The PDK used here is ASAP7 with modified .lib files: the timing, capacitance and power values were changed, while the .lef, .gds and wire RC files are unchanged. All results below are for the modified .lib, and differ from what the original PDK gives.

<file path="src/rtl/serial_addsub_ctrl.sv">
// Bit-serial WIDTH-bit adder/subtractor sequencer around a single one-bit full-adder cell.
// Optional signed-overflow flag is compiled in when SERIAL_ADDSUB_OVF_EN is defined.
module serial_addsub_ctrl #(
    parameter int WIDTH = 8
) (
    input  logic             clk,
    input  logic             rst,
    input  logic             start,
    input  logic             mode,
    input  logic [WIDTH-1:0] a_in,
    input  logic [WIDTH-1:0] b_in,
    output logic             busy,
    output logic             done,
    output logic [WIDTH-1:0] result,
    output logic             carry_out,
    output logic             overflow
);

    localparam int CW = $clog2(WIDTH);
    localparam logic [CW-1:0] LAST_BIT = CW'(WIDTH - 1);

    typedef enum logic [1:0] {
        S_IDLE  = 2'd0,
        S_SHIFT = 2'd1,
        S_DONE  = 2'd2
    } state_t;

    state_t           state_q, state_d;
    logic [WIDTH-1:0] a_sr_q, a_sr_d;
    logic [WIDTH-1:0] b_sr_q, b_sr_d;
    logic [WIDTH-2:0] res_sr_q, res_sr_d;
    logic [CW-1:0]    cnt_q, cnt_d;
    logic             carry_q, carry_d;
    logic             mode_q, mode_d;
    logic [WIDTH-1:0] result_q, result_d;
    logic             cout_q, cout_d;

    logic             fa_a_s, fa_b_s, fa_sum_s, fa_cout_s;
    logic [WIDTH-1:0] res_shift_s;
    logic             last_s;

    // One-bit full-adder cell; subtraction inverts B here and seeds the carry with 1.
    always_comb begin
        fa_a_s      = a_sr_q[0];
        fa_b_s      = b_sr_q[0] ^ mode_q;
        fa_sum_s    = fa_a_s ^ fa_b_s ^ carry_q;
        fa_cout_s   = (fa_a_s & fa_b_s) | (carry_q & (fa_a_s ^ fa_b_s));
        res_shift_s = {fa_sum_s, res_sr_q};
        last_s      = (state_q == S_SHIFT) && (cnt_q == LAST_BIT);
    end

    // Next-state and datapath sequencing.
    always_comb begin
        state_d  = state_q;
        a_sr_d   = a_sr_q;
        b_sr_d   = b_sr_q;
        res_sr_d = res_sr_q;
        cnt_d    = cnt_q;
        carry_d  = carry_q;
        mode_d   = mode_q;
        result_d = result_q;
        cout_d   = cout_q;
        case (state_q)
            S_IDLE, S_DONE: begin
                if (start) begin
                    a_sr_d  = a_in;
                    b_sr_d  = b_in;
                    carry_d = mode;
                    mode_d  = mode;
                    cnt_d   = '0;
                    state_d = S_SHIFT;
                end else begin
                    state_d = S_IDLE;
                end
            end
            S_SHIFT: begin
                a_sr_d   = {1'b0, a_sr_q[WIDTH-1:1]};
                b_sr_d   = {1'b0, b_sr_q[WIDTH-1:1]};
                res_sr_d = res_shift_s[WIDTH-1:1];
                carry_d  = fa_cout_s;
                cnt_d    = cnt_q + CW'(1);
                if (last_s) begin
                    result_d = res_shift_s;
                    cout_d   = fa_cout_s;
                    state_d  = S_DONE;
                end else begin
                    state_d  = S_SHIFT;
                end
            end
            default: begin
                state_d = S_IDLE;
            end
        endcase
    end

    // State and datapath registers.
    always_ff @(posedge clk or posedge rst) begin
        if (rst) begin
            state_q  <= S_IDLE;
            a_sr_q   <= '0;
            b_sr_q   <= '0;
            res_sr_q <= '0;
            cnt_q    <= '0;
            carry_q  <= 1'b0;
            mode_q   <= 1'b0;
            result_q <= '0;
            cout_q   <= 1'b0;
        end else begin
            state_q  <= state_d;
            a_sr_q   <= a_sr_d;
            b_sr_q   <= b_sr_d;
            res_sr_q <= res_sr_d;
            cnt_q    <= cnt_d;
            carry_q  <= carry_d;
            mode_q   <= mode_d;
            result_q <= result_d;
            cout_q   <= cout_d;
        end
    end

`ifdef SERIAL_ADDSUB_OVF_EN
    logic ovf_q, ovf_d;

    // Signed overflow: carry into the MSB differs from the carry out of it.
    always_comb begin
        if (last_s) begin
            ovf_d = carry_q ^ fa_cout_s;
        end else begin
            ovf_d = ovf_q;
        end
    end

    // Overflow flag register.
    always_ff @(posedge clk or posedge rst) begin
        if (rst) begin
            ovf_q <= 1'b0;
        end else begin
            ovf_q <= ovf_d;
        end
    end

    assign overflow = ovf_q;
`else
    assign overflow = 1'b0;
`endif

    assign busy      = (state_q == S_SHIFT);
    assign done      = (state_q == S_DONE);
    assign result    = result_q;
    assign carry_out = cout_q;

endmodule

</file>
<file path="config.mk">
export PLATFORM = asap7
export DESIGN_NAME = serial_addsub_ctrl
export DESIGN_NICKNAME = d
export VERILOG_FILES = /design/src/rtl/serial_addsub_ctrl.sv
export SDC_FILE = /design/constraint.sdc
export NUM_CORES = 1
export LEC_CHECK = 0
export BUFFER_PORTS_ARGS = -buffer_cell BUFx2_ASAP7_75t_R
export CORE_UTILIZATION = 50
export CORNER = TC
export DETAILED_ROUTE_END_ITERATION = 7
export GPL_TIMING_DRIVEN = 1
export PLACE_DENSITY = 0.75
export SLEW_MARGIN = 20
export SYNTH_ARGS = -nofsm -noshare
export SYNTH_HDL_FRONTEND = slang
export SYNTH_SLANG_ARGS = --single-unit
export TC_NLDM_LIB_FILES = /design/modified/asap7sc7p5t_AO_RVT_TT_nldm_211120.lib /design/modified/asap7sc7p5t_INVBUF_RVT_TT_nldm_220122.lib /design/modified/asap7sc7p5t_OA_RVT_TT_nldm_211120.lib /design/modified/asap7sc7p5t_SIMPLE_RVT_TT_nldm_211120.lib /design/modified/asap7sc7p5t_SEQ_RVT_TT_nldm_220123.lib
export TNS_END_PERCENT = 5
</file>
<file path="constraint.sdc">
# times in ps, capacitances in fF
create_clock -name clk -period 270 [get_ports clk]
set_clock_uncertainty 10 [all_clocks]
set_input_delay 27 -clock clk [delete_from_list [all_inputs] [get_ports clk]]
set_output_delay 27 -clock clk [all_outputs]
set_load 5 [all_outputs]
</file>
<file path="asap7_excerpts/config.mk">
# From asap7/config.mk (excerpt)
# A value set with ?= is a default, which the design's own settings replace.
export DONT_USE_CELLS          = *x1p*_ASAP7* *xp*_ASAP7*
export DONT_USE_CELLS          += SDF* ICG*
export IO_PLACER_H             ?= M4
export IO_PLACER_V             ?= M5
export PLACE_DENSITY ?= 0.60
export MIN_ROUTING_LAYER       ?= M2
export MIN_CLK_ROUTING_LAYER   ?= M4
export MAX_ROUTING_LAYER       ?= M7
</file>
<file path="asap7_excerpts/tech.lef">
# From asap7/lef/asap7_tech_1x_201209.lef (excerpt)
LAYER M2
  TYPE ROUTING ;
  DIRECTION HORIZONTAL ;
  WIDTH 0.018 ;
  PITCH 0.045 0.036 ;
END M2
LAYER M3
  TYPE ROUTING ;
  DIRECTION VERTICAL ;
  PITCH 0.036 ;
  WIDTH 0.018 ;
END M3
LAYER M4
  TYPE ROUTING ;
  DIRECTION HORIZONTAL ;
  PITCH 0.048 ;
  WIDTH 0.024 ;
END M4
LAYER M5
  TYPE ROUTING ;
  DIRECTION VERTICAL ;
  PITCH 0.048 ;
  WIDTH 0.024 ;
END M5
LAYER M6
  TYPE ROUTING ;
  DIRECTION HORIZONTAL ;
  PITCH 0.064 ;
  WIDTH 0.032 ;
END M6
LAYER M7
  TYPE ROUTING ;
  DIRECTION VERTICAL ;
  PITCH 0.064 ;
  WIDTH 0.032 ;
  TYPE ROUTING ;
  DIRECTION VERTICAL ;
END M7
# From asap7/lef/asap7sc7p5t_28_R_1x_220121a.lef (excerpt)
SITE asap7sc7p5t
  CLASS CORE ;
  SIZE 0.054 BY 0.270 ;
END asap7sc7p5t
</file>
<file path="asap7_excerpts/setRC.tcl">
# From asap7/setRC.tcl (excerpt)
# kohm/um and fF/um, for estimates until the routed wires are extracted.
set_layer_rc -layer M2 -resistance 4.62311E-02 -capacitance 1.84542E-01
set_layer_rc -layer M3 -resistance 3.63251E-02 -capacitance 1.53955E-01
set_layer_rc -layer M4 -resistance 2.03083E-02 -capacitance 1.89434E-01
set_layer_rc -layer M5 -resistance 1.93005E-02 -capacitance 1.71593E-01
set_layer_rc -layer M6 -resistance 1.18619E-02 -capacitance 1.76146E-01
set_layer_rc -layer M7 -resistance 1.25311E-02 -capacitance 1.47030E-01
set_wire_rc -signal -resistance 3.23151E-02 -capacitance 1.73323E-01
set_wire_rc -clock -resistance 5.13971E-02 -capacitance 1.44549E-01
</file>
<file path="asap7_excerpts/modified/cells.lib">
/* modified .lib: these are not the original PDK's values */
/* An excerpt, not the whole library; the values are the modified ones that the flow read. Cells:
   for some kinds of gate, the type with the most instances after synthesis. Some cells of the worst
   setup path after synthesis are included. Some of that path's arcs have their delay table, with
   only the index points near the path's slews and loads. Of an arc's conditions, only those that
   set its delay on the path are kept. Further tables are examples, with their first few index
   points only. All files have the units and conditions of the first. Other cells, attributes and
   tables are omitted. */
/* /design/modified/asap7sc7p5t_AO_RVT_TT_nldm_211120.lib (modified) */
library (asap7sc7p5t_AO_RVT_TT_nldm_211120) {
  delay_model : table_lookup;
  capacitive_load_unit (1,ff);
  leakage_power_unit : "1pW";
  time_unit : "1ps";
  voltage_unit : "1V";
  nom_voltage : 0.7;
  lu_table_template (delay_template_7x7_x1) {
    variable_1 : input_net_transition;
    variable_2 : total_output_net_capacitance;
  }
  power_lut_template (power_template_7x7_x1) {
    variable_1 : input_transition_time;
    variable_2 : total_output_net_capacitance;
  }
  cell (AOI21x1_ASAP7_75t_R) {
    area : 0.11664;
    leakage_power () {
      value : 128.229;
    }
    pin (Y) {
      direction : output;
      function : "(!A1 * !B) + (!A2 * !B)";
      timing () {
        related_pin : "A1";
        timing_sense : negative_unate;
        timing_type : combinational;
        cell_rise (delay_template_7x7_x1) {
          index_1 ("5, 10, 20");
          index_2 ("0.36, 0.72, 1.44");
          values ( \
            "8.30623, 9.8596, 12.8444", \
            "9.57409, 11.1127, 14.1154", \
            "11.4658, 13.3181, 16.6548" \
          );
        }
      }
      internal_power () {
        related_pin : "B";
        when : "(!A1 * !A2)";
        rise_power (power_template_7x7_x1) {
          index_1 ("5, 10, 20");
          index_2 ("0.36, 0.72, 1.44");
          values ( \
            "0.167414, 0.170019, 0.173197", \
            "0.163622, 0.166862, 0.169793", \
            "0.163449, 0.163409, 0.164426" \
          );
        }
      }
    }
    pin (A1) {
      direction : input;
      capacitance : 1.04577;
      rise_capacitance : 1.0329;
      fall_capacitance : 1.04577;
    }
    pin (A2) {
      direction : input;
      capacitance : 0.905492;
      rise_capacitance : 0.905492;
      fall_capacitance : 0.904717;
    }
    pin (B) {
      direction : input;
      capacitance : 1.06631;
      rise_capacitance : 1.06631;
      fall_capacitance : 1.06446;
    }
  }
}
/* /design/modified/asap7sc7p5t_INVBUF_RVT_TT_nldm_220122.lib (modified) */
library (asap7sc7p5t_INVBUF_RVT_TT_nldm_211120) {
  lu_table_template (delay_template_7x7_x1) {
    variable_1 : input_net_transition;
    variable_2 : total_output_net_capacitance;
  }
  cell (BUFx2_ASAP7_75t_R) {
    area : 0.0729;
    leakage_power () {
      value : 65.4845;
    }
    pin (Y) {
      direction : output;
      function : "A";
    }
    pin (A) {
      direction : input;
      capacitance : 0.480851;
      rise_capacitance : 0.480851;
      fall_capacitance : 0.480807;
    }
  }
  cell (BUFx3_ASAP7_75t_R) {
    area : 0.08748;
    pin (Y) {
      direction : output;
      function : "A";
      timing () {
        related_pin : "A";
        timing_sense : positive_unate;
        timing_type : combinational;
        cell_rise (delay_template_7x7_x1) {
          index_1 ("10, 20");
          index_2 ("5.76, 11.52");
          values ( \
            "18.7402, 24.9692", \
            "21.2992, 27.4613" \
          );
        }
      }
    }
    pin (A) {
      direction : input;
      capacitance : 0.566631;
      rise_capacitance : 0.566631;
      fall_capacitance : 0.566609;
    }
  }
  cell (INVx1_ASAP7_75t_R) {
    area : 0.04374;
    leakage_power () {
      value : 41.9502;
    }
    pin (Y) {
      direction : output;
      function : "!A";
      timing () {
        related_pin : "A";
        timing_sense : negative_unate;
        timing_type : combinational;
        cell_rise (delay_template_7x7_x1) {
          index_1 ("5, 10, 20");
          index_2 ("0.72, 1.44");
          values ( \
            "9.80815, 13.9746", \
            "12.3531, 16.4946", \
            "16.4623, 21.6814" \
          );
        }
      }
    }
    pin (A) {
      direction : input;
      capacitance : 0.830704;
      rise_capacitance : 0.830704;
      fall_capacitance : 0.830327;
    }
  }
}
/* /design/modified/asap7sc7p5t_OA_RVT_TT_nldm_211120.lib (modified) */
library (asap7sc7p5t_OA_RVT_TT_nldm_211120) {
  lu_table_template (delay_template_7x7_x1) {
    variable_1 : input_net_transition;
    variable_2 : total_output_net_capacitance;
  }
  cell (OA21x2_ASAP7_75t_R) {
    area : 0.10206;
    pin (Y) {
      direction : output;
      function : "(A1 * B) + (A2 * B)";
      timing () {
        related_pin : "B";
        timing_sense : positive_unate;
        timing_type : combinational;
        when : "(A1 * !A2)";
        cell_rise (delay_template_7x7_x1) {
          index_1 ("20, 40");
          index_2 ("1.44, 2.88");
          values ( \
            "34.3161, 39.3074", \
            "39.8415, 44.8935" \
          );
        }
      }
    }
    pin (A1) {
      direction : input;
      capacitance : 0.732183;
      rise_capacitance : 0.722231;
      fall_capacitance : 0.732183;
    }
    pin (A2) {
      direction : input;
      capacitance : 0.772056;
      rise_capacitance : 0.77078;
      fall_capacitance : 0.772056;
    }
    pin (B) {
      direction : input;
      capacitance : 0.755903;
      rise_capacitance : 0.755903;
      fall_capacitance : 0.745947;
    }
  }
  cell (OA31x2_ASAP7_75t_R) {
    area : 0.2187;
    leakage_power () {
      value : 87.9161;
    }
    pin (Y) {
      direction : output;
      function : "(A1 * B1) + (A2 * B1) + (A3 * B1)";
      timing () {
        related_pin : "A2";
        timing_sense : positive_unate;
        timing_type : combinational;
        cell_rise (delay_template_7x7_x1) {
          index_1 ("5, 10, 20, 40");
          index_2 ("1.44, 2.88, 5.76");
          values ( \
            "35.2705, 40.636, 49.7058", \
            "37.2579, 42.6372, 51.6967", \
            "41.4538, 46.8051, 55.8689", \
            "49.8247, 55.1646, 64.2437" \
          );
        }
      }
    }
    pin (A1) {
      direction : input;
      capacitance : 1.16392;
      rise_capacitance : 1.14254;
      fall_capacitance : 1.16392;
    }
    pin (A2) {
      direction : input;
      capacitance : 1.16994;
      rise_capacitance : 1.1507;
      fall_capacitance : 1.16994;
    }
    pin (A3) {
      direction : input;
      capacitance : 1.404;
      rise_capacitance : 1.404;
      fall_capacitance : 1.40206;
    }
    pin (B1) {
      direction : input;
      capacitance : 0.662376;
      rise_capacitance : 0.662376;
      fall_capacitance : 0.652145;
    }
  }
}
/* /design/modified/asap7sc7p5t_SIMPLE_RVT_TT_nldm_211120.lib (modified) */
library (asap7sc7p5t_SIMPLE_RVT_TT_nldm_211120) {
  lu_table_template (delay_template_7x7_x1) {
    variable_1 : input_net_transition;
    variable_2 : total_output_net_capacitance;
  }
  power_lut_template (power_template_7x7_x1) {
    variable_1 : input_transition_time;
    variable_2 : total_output_net_capacitance;
  }
  cell (AND3x1_ASAP7_75t_R) {
    area : 0.08748;
    leakage_power () {
      value : 53.4028;
    }
    pin (Y) {
      direction : output;
      function : "(A * B * C)";
      timing () {
        related_pin : "A";
        timing_sense : positive_unate;
        timing_type : combinational;
        cell_rise (delay_template_7x7_x1) {
          index_1 ("5, 10");
          index_2 ("0.72, 1.44, 2.88");
          values ( \
            "23.8745, 27.9973, 35.0481", \
            "25.2869, 29.4613, 36.4311" \
          );
        }
      }
      internal_power () {
        related_pin : "C";
        rise_power (power_template_7x7_x1) {
          index_1 ("5, 10, 20");
          index_2 ("0.72, 1.44");
          values ( \
            "0.0769198, 0.0802752", \
            "0.0743904, 0.077592", \
            "0.0706614, 0.0735662" \
          );
        }
      }
    }
    pin (A) {
      direction : input;
      capacitance : 0.707706;
      rise_capacitance : 0.706922;
      fall_capacitance : 0.707706;
    }
    pin (B) {
      direction : input;
      capacitance : 0.663618;
      rise_capacitance : 0.663618;
      fall_capacitance : 0.649321;
    }
    pin (C) {
      direction : input;
      capacitance : 0.662748;
      rise_capacitance : 0.662748;
      fall_capacitance : 0.647132;
    }
  }
  cell (FAx1_ASAP7_75t_R) {
    area : 0.20412;
    leakage_power () {
      value : 212.189;
    }
    pin (CON) {
      direction : output;
      function : "(!A * !B) + (!A * !CI) + (!B * !CI)";
      timing () {
        related_pin : "A";
        timing_sense : negative_unate;
        timing_type : combinational;
        cell_rise (delay_template_7x7_x1) {
          index_1 ("5, 10");
          index_2 ("0.72, 1.44");
          values ( \
            "21.7608, 28.1443", \
            "23.5734, 30.0178" \
          );
        }
      }
    }
    pin (SN) {
      direction : output;
      function : "(A * B * !CI) + (A * !B * CI) + (!A * B * CI) + (!A * !B * !CI)";
    }
    pin (A) {
      direction : input;
      capacitance : 1.97312;
      rise_capacitance : 1.96915;
      fall_capacitance : 1.97312;
    }
    pin (B) {
      direction : input;
      capacitance : 2.15645;
      rise_capacitance : 2.15553;
      fall_capacitance : 2.15645;
    }
    pin (CI) {
      direction : input;
      capacitance : 1.61402;
      rise_capacitance : 1.61168;
      fall_capacitance : 1.61402;
    }
  }
  cell (NAND2x2_ASAP7_75t_R) {
    area : 0.1458;
    leakage_power () {
      value : 120.431;
    }
    pin (Y) {
      direction : output;
      function : "(!A) + (!B)";
      timing () {
        related_pin : "A";
        timing_sense : negative_unate;
        timing_type : combinational;
        cell_rise (delay_template_7x7_x1) {
          index_1 ("40, 80, 160");
          index_2 ("1.44, 2.88, 5.76");
          values ( \
            "23.7332, 28.3174, 35.9364", \
            "32.3714, 38.8431, 49.1079", \
            "45.049, 53.6808, 67.6414" \
          );
        }
      }
    }
    pin (A) {
      direction : input;
      capacitance : 2.36412;
      rise_capacitance : 2.36412;
      fall_capacitance : 2.27247;
    }
    pin (B) {
      direction : input;
      capacitance : 2.50861;
      rise_capacitance : 2.50691;
      fall_capacitance : 2.50861;
    }
  }
  cell (NOR3x2_ASAP7_75t_R) {
    area : 0.2916;
    leakage_power () {
      value : 112.423;
    }
    pin (Y) {
      direction : output;
      function : "(!A * !B * !C)";
      timing () {
        related_pin : "A";
        timing_sense : negative_unate;
        timing_type : combinational;
        cell_rise (delay_template_7x7_x1) {
          index_1 ("5, 10, 20");
          index_2 ("1.44, 2.88");
          values ( \
            "13.1513, 17.3757", \
            "15.029, 19.2311", \
            "18.5822, 23.4109" \
          );
        }
      }
    }
    pin (A) {
      direction : input;
      capacitance : 3.38182;
      rise_capacitance : 3.38182;
      fall_capacitance : 3.37186;
    }
    pin (B) {
      direction : input;
      capacitance : 3.30726;
      rise_capacitance : 3.17782;
      fall_capacitance : 3.30726;
    }
    pin (C) {
      direction : input;
      capacitance : 3.0509;
      rise_capacitance : 2.90727;
      fall_capacitance : 3.0509;
    }
  }
  cell (OR5x1_ASAP7_75t_R) {
    area : 0.11664;
    leakage_power () {
      value : 68.3717;
    }
    pin (Y) {
      direction : output;
      function : "(A) + (B) + (C) + (D) + (E)";
      timing () {
        related_pin : "A";
        timing_sense : positive_unate;
        timing_type : combinational;
        cell_rise (delay_template_7x7_x1) {
          index_1 ("5, 10, 20");
          index_2 ("0.72, 1.44, 2.88");
          values ( \
            "19.1879, 22.9425, 29.838", \
            "21.1966, 24.9214, 31.7966", \
            "25.0357, 28.7327, 35.5828" \
          );
        }
      }
    }
    pin (A) {
      direction : input;
      capacitance : 0.645826;
      rise_capacitance : 0.645826;
      fall_capacitance : 0.644121;
    }
    pin (B) {
      direction : input;
      capacitance : 0.587084;
      rise_capacitance : 0.572695;
      fall_capacitance : 0.587084;
    }
    pin (C) {
      direction : input;
      capacitance : 0.585008;
      rise_capacitance : 0.570206;
      fall_capacitance : 0.585008;
    }
    pin (D) {
      direction : input;
      capacitance : 0.585795;
      rise_capacitance : 0.571301;
      fall_capacitance : 0.585795;
    }
    pin (E) {
      direction : input;
      capacitance : 0.63243;
      rise_capacitance : 0.616886;
      fall_capacitance : 0.63243;
    }
  }
  cell (TIEHIx1_ASAP7_75t_R) {
    area : 0.04374;
    leakage_power () {
      value : 0.771613;
    }
    pin (H) {
      direction : output;
      function : "1";
    }
  }
  cell (XOR2x2_ASAP7_75t_R) {
    area : 0.16038;
    leakage_power () {
      value : 220.151;
    }
    pin (Y) {
      direction : output;
      function : "(A * !B) + (!A * B)";
      timing () {
        related_pin : "A";
        timing_sense : positive_unate;
        timing_type : combinational;
        when : "!B";
        cell_rise (delay_template_7x7_x1) {
          index_1 ("5, 10, 20");
          index_2 ("1.44, 2.88, 5.76");
          values ( \
            "19.4857, 22.7904, 28.4541", \
            "20.5062, 23.8086, 29.4722", \
            "22.3982, 25.6853, 31.3291" \
          );
        }
      }
    }
    pin (A) {
      direction : input;
      capacitance : 1.04975;
      rise_capacitance : 0.956628;
      fall_capacitance : 1.04975;
    }
    pin (B) {
      direction : input;
      capacitance : 1.10812;
      rise_capacitance : 1.10812;
      fall_capacitance : 1.09934;
    }
  }
}
/* /design/modified/asap7sc7p5t_SEQ_RVT_TT_nldm_220123.lib (modified) */
library (asap7sc7p5t_SEQ_RVT_TT_nldm_220123) {
  lu_table_template (delay_template_7x7) {
    variable_1 : input_net_transition;
    variable_2 : total_output_net_capacitance;
  }
  power_lut_template (passive_power_template_7x1) {
    variable_1 : input_transition_time;
  }
  cell (DFFASRHQNx1_ASAP7_75t_R) {
    area : 0.37908;
    leakage_power () {
      value : 167.362;
    }
    pin (QN) {
      direction : output;
      function : "IQN";
      timing () {
        related_pin : "CLK";
        timing_sense : non_unate;
        timing_type : rising_edge;
        cell_fall (delay_template_7x7) {
          index_1 ("5, 10");
          index_2 ("2.88, 5.76, 11.52, 23.04");
          values ( \
            "53.7729, 64.5162, 81.808, 112.83", \
            "55.1563, 65.8996, 83.1952, 114.214" \
          );
        }
      }
    }
    pin (CLK) {
      direction : input;
      capacitance : 0.546221;
      rise_capacitance : 0.546221;
      fall_capacitance : 0.544093;
      internal_power () {
        when : "(!D * !RESETN * !SETN * !QN)";
        rise_power (passive_power_template_7x1) {
          index_1 ("5, 10");
          values ( \
            "0.18691, 0.184876" \
          );
        }
      }
    }
    pin (D) {
      direction : input;
      capacitance : 0.662781;
      rise_capacitance : 0.662781;
      fall_capacitance : 0.659331;
    }
    pin (RESETN) {
      direction : input;
      capacitance : 0.872952;
      rise_capacitance : 0.872952;
      fall_capacitance : 0.870042;
    }
    pin (SETN) {
      direction : input;
      capacitance : 1.27375;
      rise_capacitance : 1.27114;
      fall_capacitance : 1.27375;
    }
    ff (IQN,IQNN) {
      clear : "!SETN";
      clocked_on : "CLK";
      next_state : "!D";
      preset : "!RESETN";
    }
  }
}
</file>
(results with the modified .lib)
### Cells and area after synthesis, for the excerpt's cell types

Cells by type:

| cell | count | area of all instances (sq um) |
|---|---|---|
| DFFASRHQNx1 | 39 | 14.784 |
| INVx1 | 32 | 1.400 |
| AND3x1 | 23 | 2.012 |
| AOI21x1 | 16 | 1.866 |
| BUFx2 | 14 | 1.021 |
| OA31x2 | 2 | 0.437 |
| NAND2x2 | 2 | 0.292 |
| OA21x2 | 2 | 0.204 |
| BUFx3 | 2 | 0.175 |
| NOR3x2 | 1 | 0.292 |
| FAx1 | 1 | 0.204 |
| XOR2x2 | 1 | 0.160 |
| OR5x1 | 1 | 0.117 |
| TIEHIx1 | 1 | 0.044 |
| types not in the excerpt (14) | 39 | 4.811 |
| total | 176 | 27.819 |

### Cell delays on the worst setup path before layout

OpenSTA, ideal clock, no wires.

| launch | value |
|---|---|
| kind | register to register |
| launch clock arrival | 0.0 ps |

Arcs:

| cell | arc | edges | input slew (ps) | load (fF) | arc delay (ps) |
|---|---|---|---|---|---|
| DFFASRHQNx1 | CLK -> QN | rise -> fall | 0.0 | 6.62 | 65.7 |
| NAND2x2 | A -> Y | fall -> rise | 49.4 | 4.39 | 35.1 |
| OA21x2 | B -> Y | rise -> rise | 38.8 | 1.05 | 38.1 |
| BUFx3 | A -> Y | rise -> rise | 16.1 | 6.05 | 20.6 |
| OA31x2 | A2 -> Y | rise -> rise | 17.3 | 0.66 | 37.4 |

| end of the path | value |
|---|---|
| arrival time | 197.0 ps |
| required time | 241.1 ps |
| slack | 44.2 ps |

(results with the modified .lib)
==> impl_metrics.json <==
{
  "ant_nets": 0,
  "grt_pass1_vias": 1757,
  "cts.sinks": 39,
  "synthArstFlopShare_pct": 100,
  "finalCriticalPeriod_ps": 253,
  "finalMaxSlewViolations": 0,
  "clock-root-buffer": "BUFx2",
  "die_h_um": 9.46,
  "fmax_mhz": 3960,
  "dr_wl_m4_um": 36,
  "drtIter0Drc": 63,
  "dieArea_um2": 89.5,
  "grt_max_degree": 40,
  "antennaDiodeCount": 0,
  "gr-usage-all-layers_pct": 6.68,
  "grt_pass1_wl_um": 768,
  "outcome": "completed",
  "ys_types": 28,
  "path_cells": "BUFx6f > INVx8 > NAND2x2 > INVx4 > BUFx2",
  "row_count": 27,
  "p_leak_uw": 0.0126,
  "synth_top_cell_by_area": "DFFASRHQNx1",
  "final_cell_mix": "39 x DFFASRHQNx1, 39 x TIEHIx1, 37 x BUFx2",
  "clockBufferDepth": 2,
  "dr.pass1.iters": 4,
  "setup_ws_ps": 17.4,
  "path_buf_inv": 4,
  "yosys_warnings": 1,
  "final_nets": 266,
  "num-fill-cells": 303,
  "hold_viol_final": 0,
  "synth.area.top_cells": "DFFASRHQNx1 53%, AO221x1 7.9%, AND3x1 7.2%",
  "grt_overflow": 0,
  "rsz0062_at_grt": "false",
  "syn_to_final_growth_pct": 20.1,
  "crit_type": "flop to output pin",
  "maxSlewHeadroom_pct": 66.1,
  "critPathSlowestCell": "DFFASRHQNx1",
  "initial_core_util_pct": 51.6,
  "reg2regPathDepth": 4,
  "drive_gt1_share_pct": 25.8,
  "syn_avg_cell_area_um2": 0.158,
  "end_kind": "output pin",
  "place_congestion": 0.510,
  "cp_max_fo": 21,
  "cp_num_cells": 5,
  "worst_slew_pin_slew_ps": 108,
  "ys_seq_area_share_pct": 53.1,
  "synth-main-ff-cell": "DFFASRHQNx1",
  "vias": 1803,
  "routedWlPerCell_um": 1.50,
  "fin_crit_sh_pct": 93.5,
  "utilization_pct": 62.0,
  "p_per_area_nw_per_um2": 21300,
  "cp.required_ps": 233,
  "tns_ps": 0,
  "pre_cts_ws_ps": 18.7,
  "io_pins": 32,
  "placed_area_um2": 32.6,
  "htree_levels": 2,
  "dr_wl_m3_um": 224,
  "slowest_delay_ps": 53,
  "start_kind": "flop",
  "clk_pin_slew_ps": 28,
  "dp_hpwl_um": 325,
  "cts_made_buffers": 5,
  "finalSetupViolations": 0,
  "routed_wl_um": 448,
  "ys_ff_latch": 39,
  "vias_per_cell": 6.05,
  "cp.arrival_ps": 216,
  "synth_top_area_share_pct": 53.1,
  "drc_errors": 0,
  "die_w_um": 9.46,
  "drv_cap": 0,
  "core_area_um2": 53.9,
  "cts_tree": "done",
  "clock_latency_ps": 40,
  "wl_m2_um": 164,
  "io_buffers": 30,
  "ir_drop_uv": 6510,
  "syn_inst": 176,
  "path_delay_family": "buffers and inverters",
  "syn_area_um2": 27.8,
  "postLayoutCellArea_um2": 33.4,
  "hold_class": "primary input to flop",
  "holdPathStages": 2
}
-- per-layer routing --
metal | share of wire (%) | vias to the layer above | global-route usage, %
M3 | 50 | 95 | 13.1
M4 | 8.0 | 29 | 2.36
M2 | 37 | 987 | 14.7
M1 | - | 692 | -
M5 | 5.1 | 0 | 2.66
M6 | 0 | 0 | 0
M7 | 0 | - | 0
-- where the power goes --
part / internal [uW] / switching [uW] / total [uW]
sequential: 197 / 65.4 / 263
clock: 20.9 / 54.4 / 75.3
combinational: 130 / 244 / 374
total: 348 / 364 / 712
-- repair_timing --
item / in CTS / in global routing
setup buffers: 2 / 0
resized for setup: 4 / 0
hold endpoints to repair: 2 / 0
hold buffers: 2 / 0
endpoints found under the setup margin: 1 / 0
-- Yosys cell counts (all sizes together), types with 2 or more instances --
library cell	count
OA21	2
DFFASRHQN	39
OA31	2
BUF	17
AND4	9
AO31	2
AND3	23
AO32	2
AO221	15
INV	35
NAND2	3
AOI21	16
-- worst reg2reg max path, stage by stage (launching register included) --
cell	delay, ps
DFFASRHQNx1	54
BUFx3	20
NAND2x2	21
OA21x2	62
OA31x2	57
-- cell type report --
class	instances	area, um^2	area share (%)
Clock buffer	6	0.452	1.35
Inverter	35	1.71	5.10
Multi-Input combinational cell	83	9.97	29.8
Sequential cell	39	14.8	44.2
Tap cell	54	1.57	4.71
Tie cell	40	1.75	5.24
Timing Repair Buffer	41	3.18	9.51
-- worst paths after layout --
| path | startpoint | to | slack (ps) |
|---|---|---|---|
| setup / recovery | state_q[0] | busy | 17 |
| hold / removal | mode | mode_q | 7 |
| setup reg to reg | state_q[0] | cnt_q[2] | 32 |
| hold reg to reg | result[1] | result[1] | 38 |
| max in group asynchronous | rst | b_sr_q[4] | 207 |
| min in group asynchronous | rst | a_sr_q[1] | 11 |
-- kinds of logic after synthesis --
group           after synthesis  share of synthesized area [%]
buf+inv                      52                           10.7
compound gates               42                           20.5
simple gates                 39                           14.0
flops                        39                           53.1
other cells                   2                          0.314
xor+xnor                      1                          0.577
fa+ha+maj                     1                          0.734
-- state kept, by name (all words and copies together), names as in the netlist --
name,cells
a_sr_q,8
carry_q,1
b_sr_q,8
mode_q,1
cnt_q,3
result,8
state_q,2
res_sr_q,7
carry_out,1
-- through the flow --
stage | total power [uW] | hold slack, ps | cells
finish | 712 | 6.75 | 298
global route | 744 | 2.72 | 298
CTS | 714 | 5.29 | 298
detailed placement | 630 | 39.7 | 288
global placement | 624 | 38.6 | 288
floorplan | 584 | 36.8 | 214
Note: power is estimated with default switching activity, not from simulation.
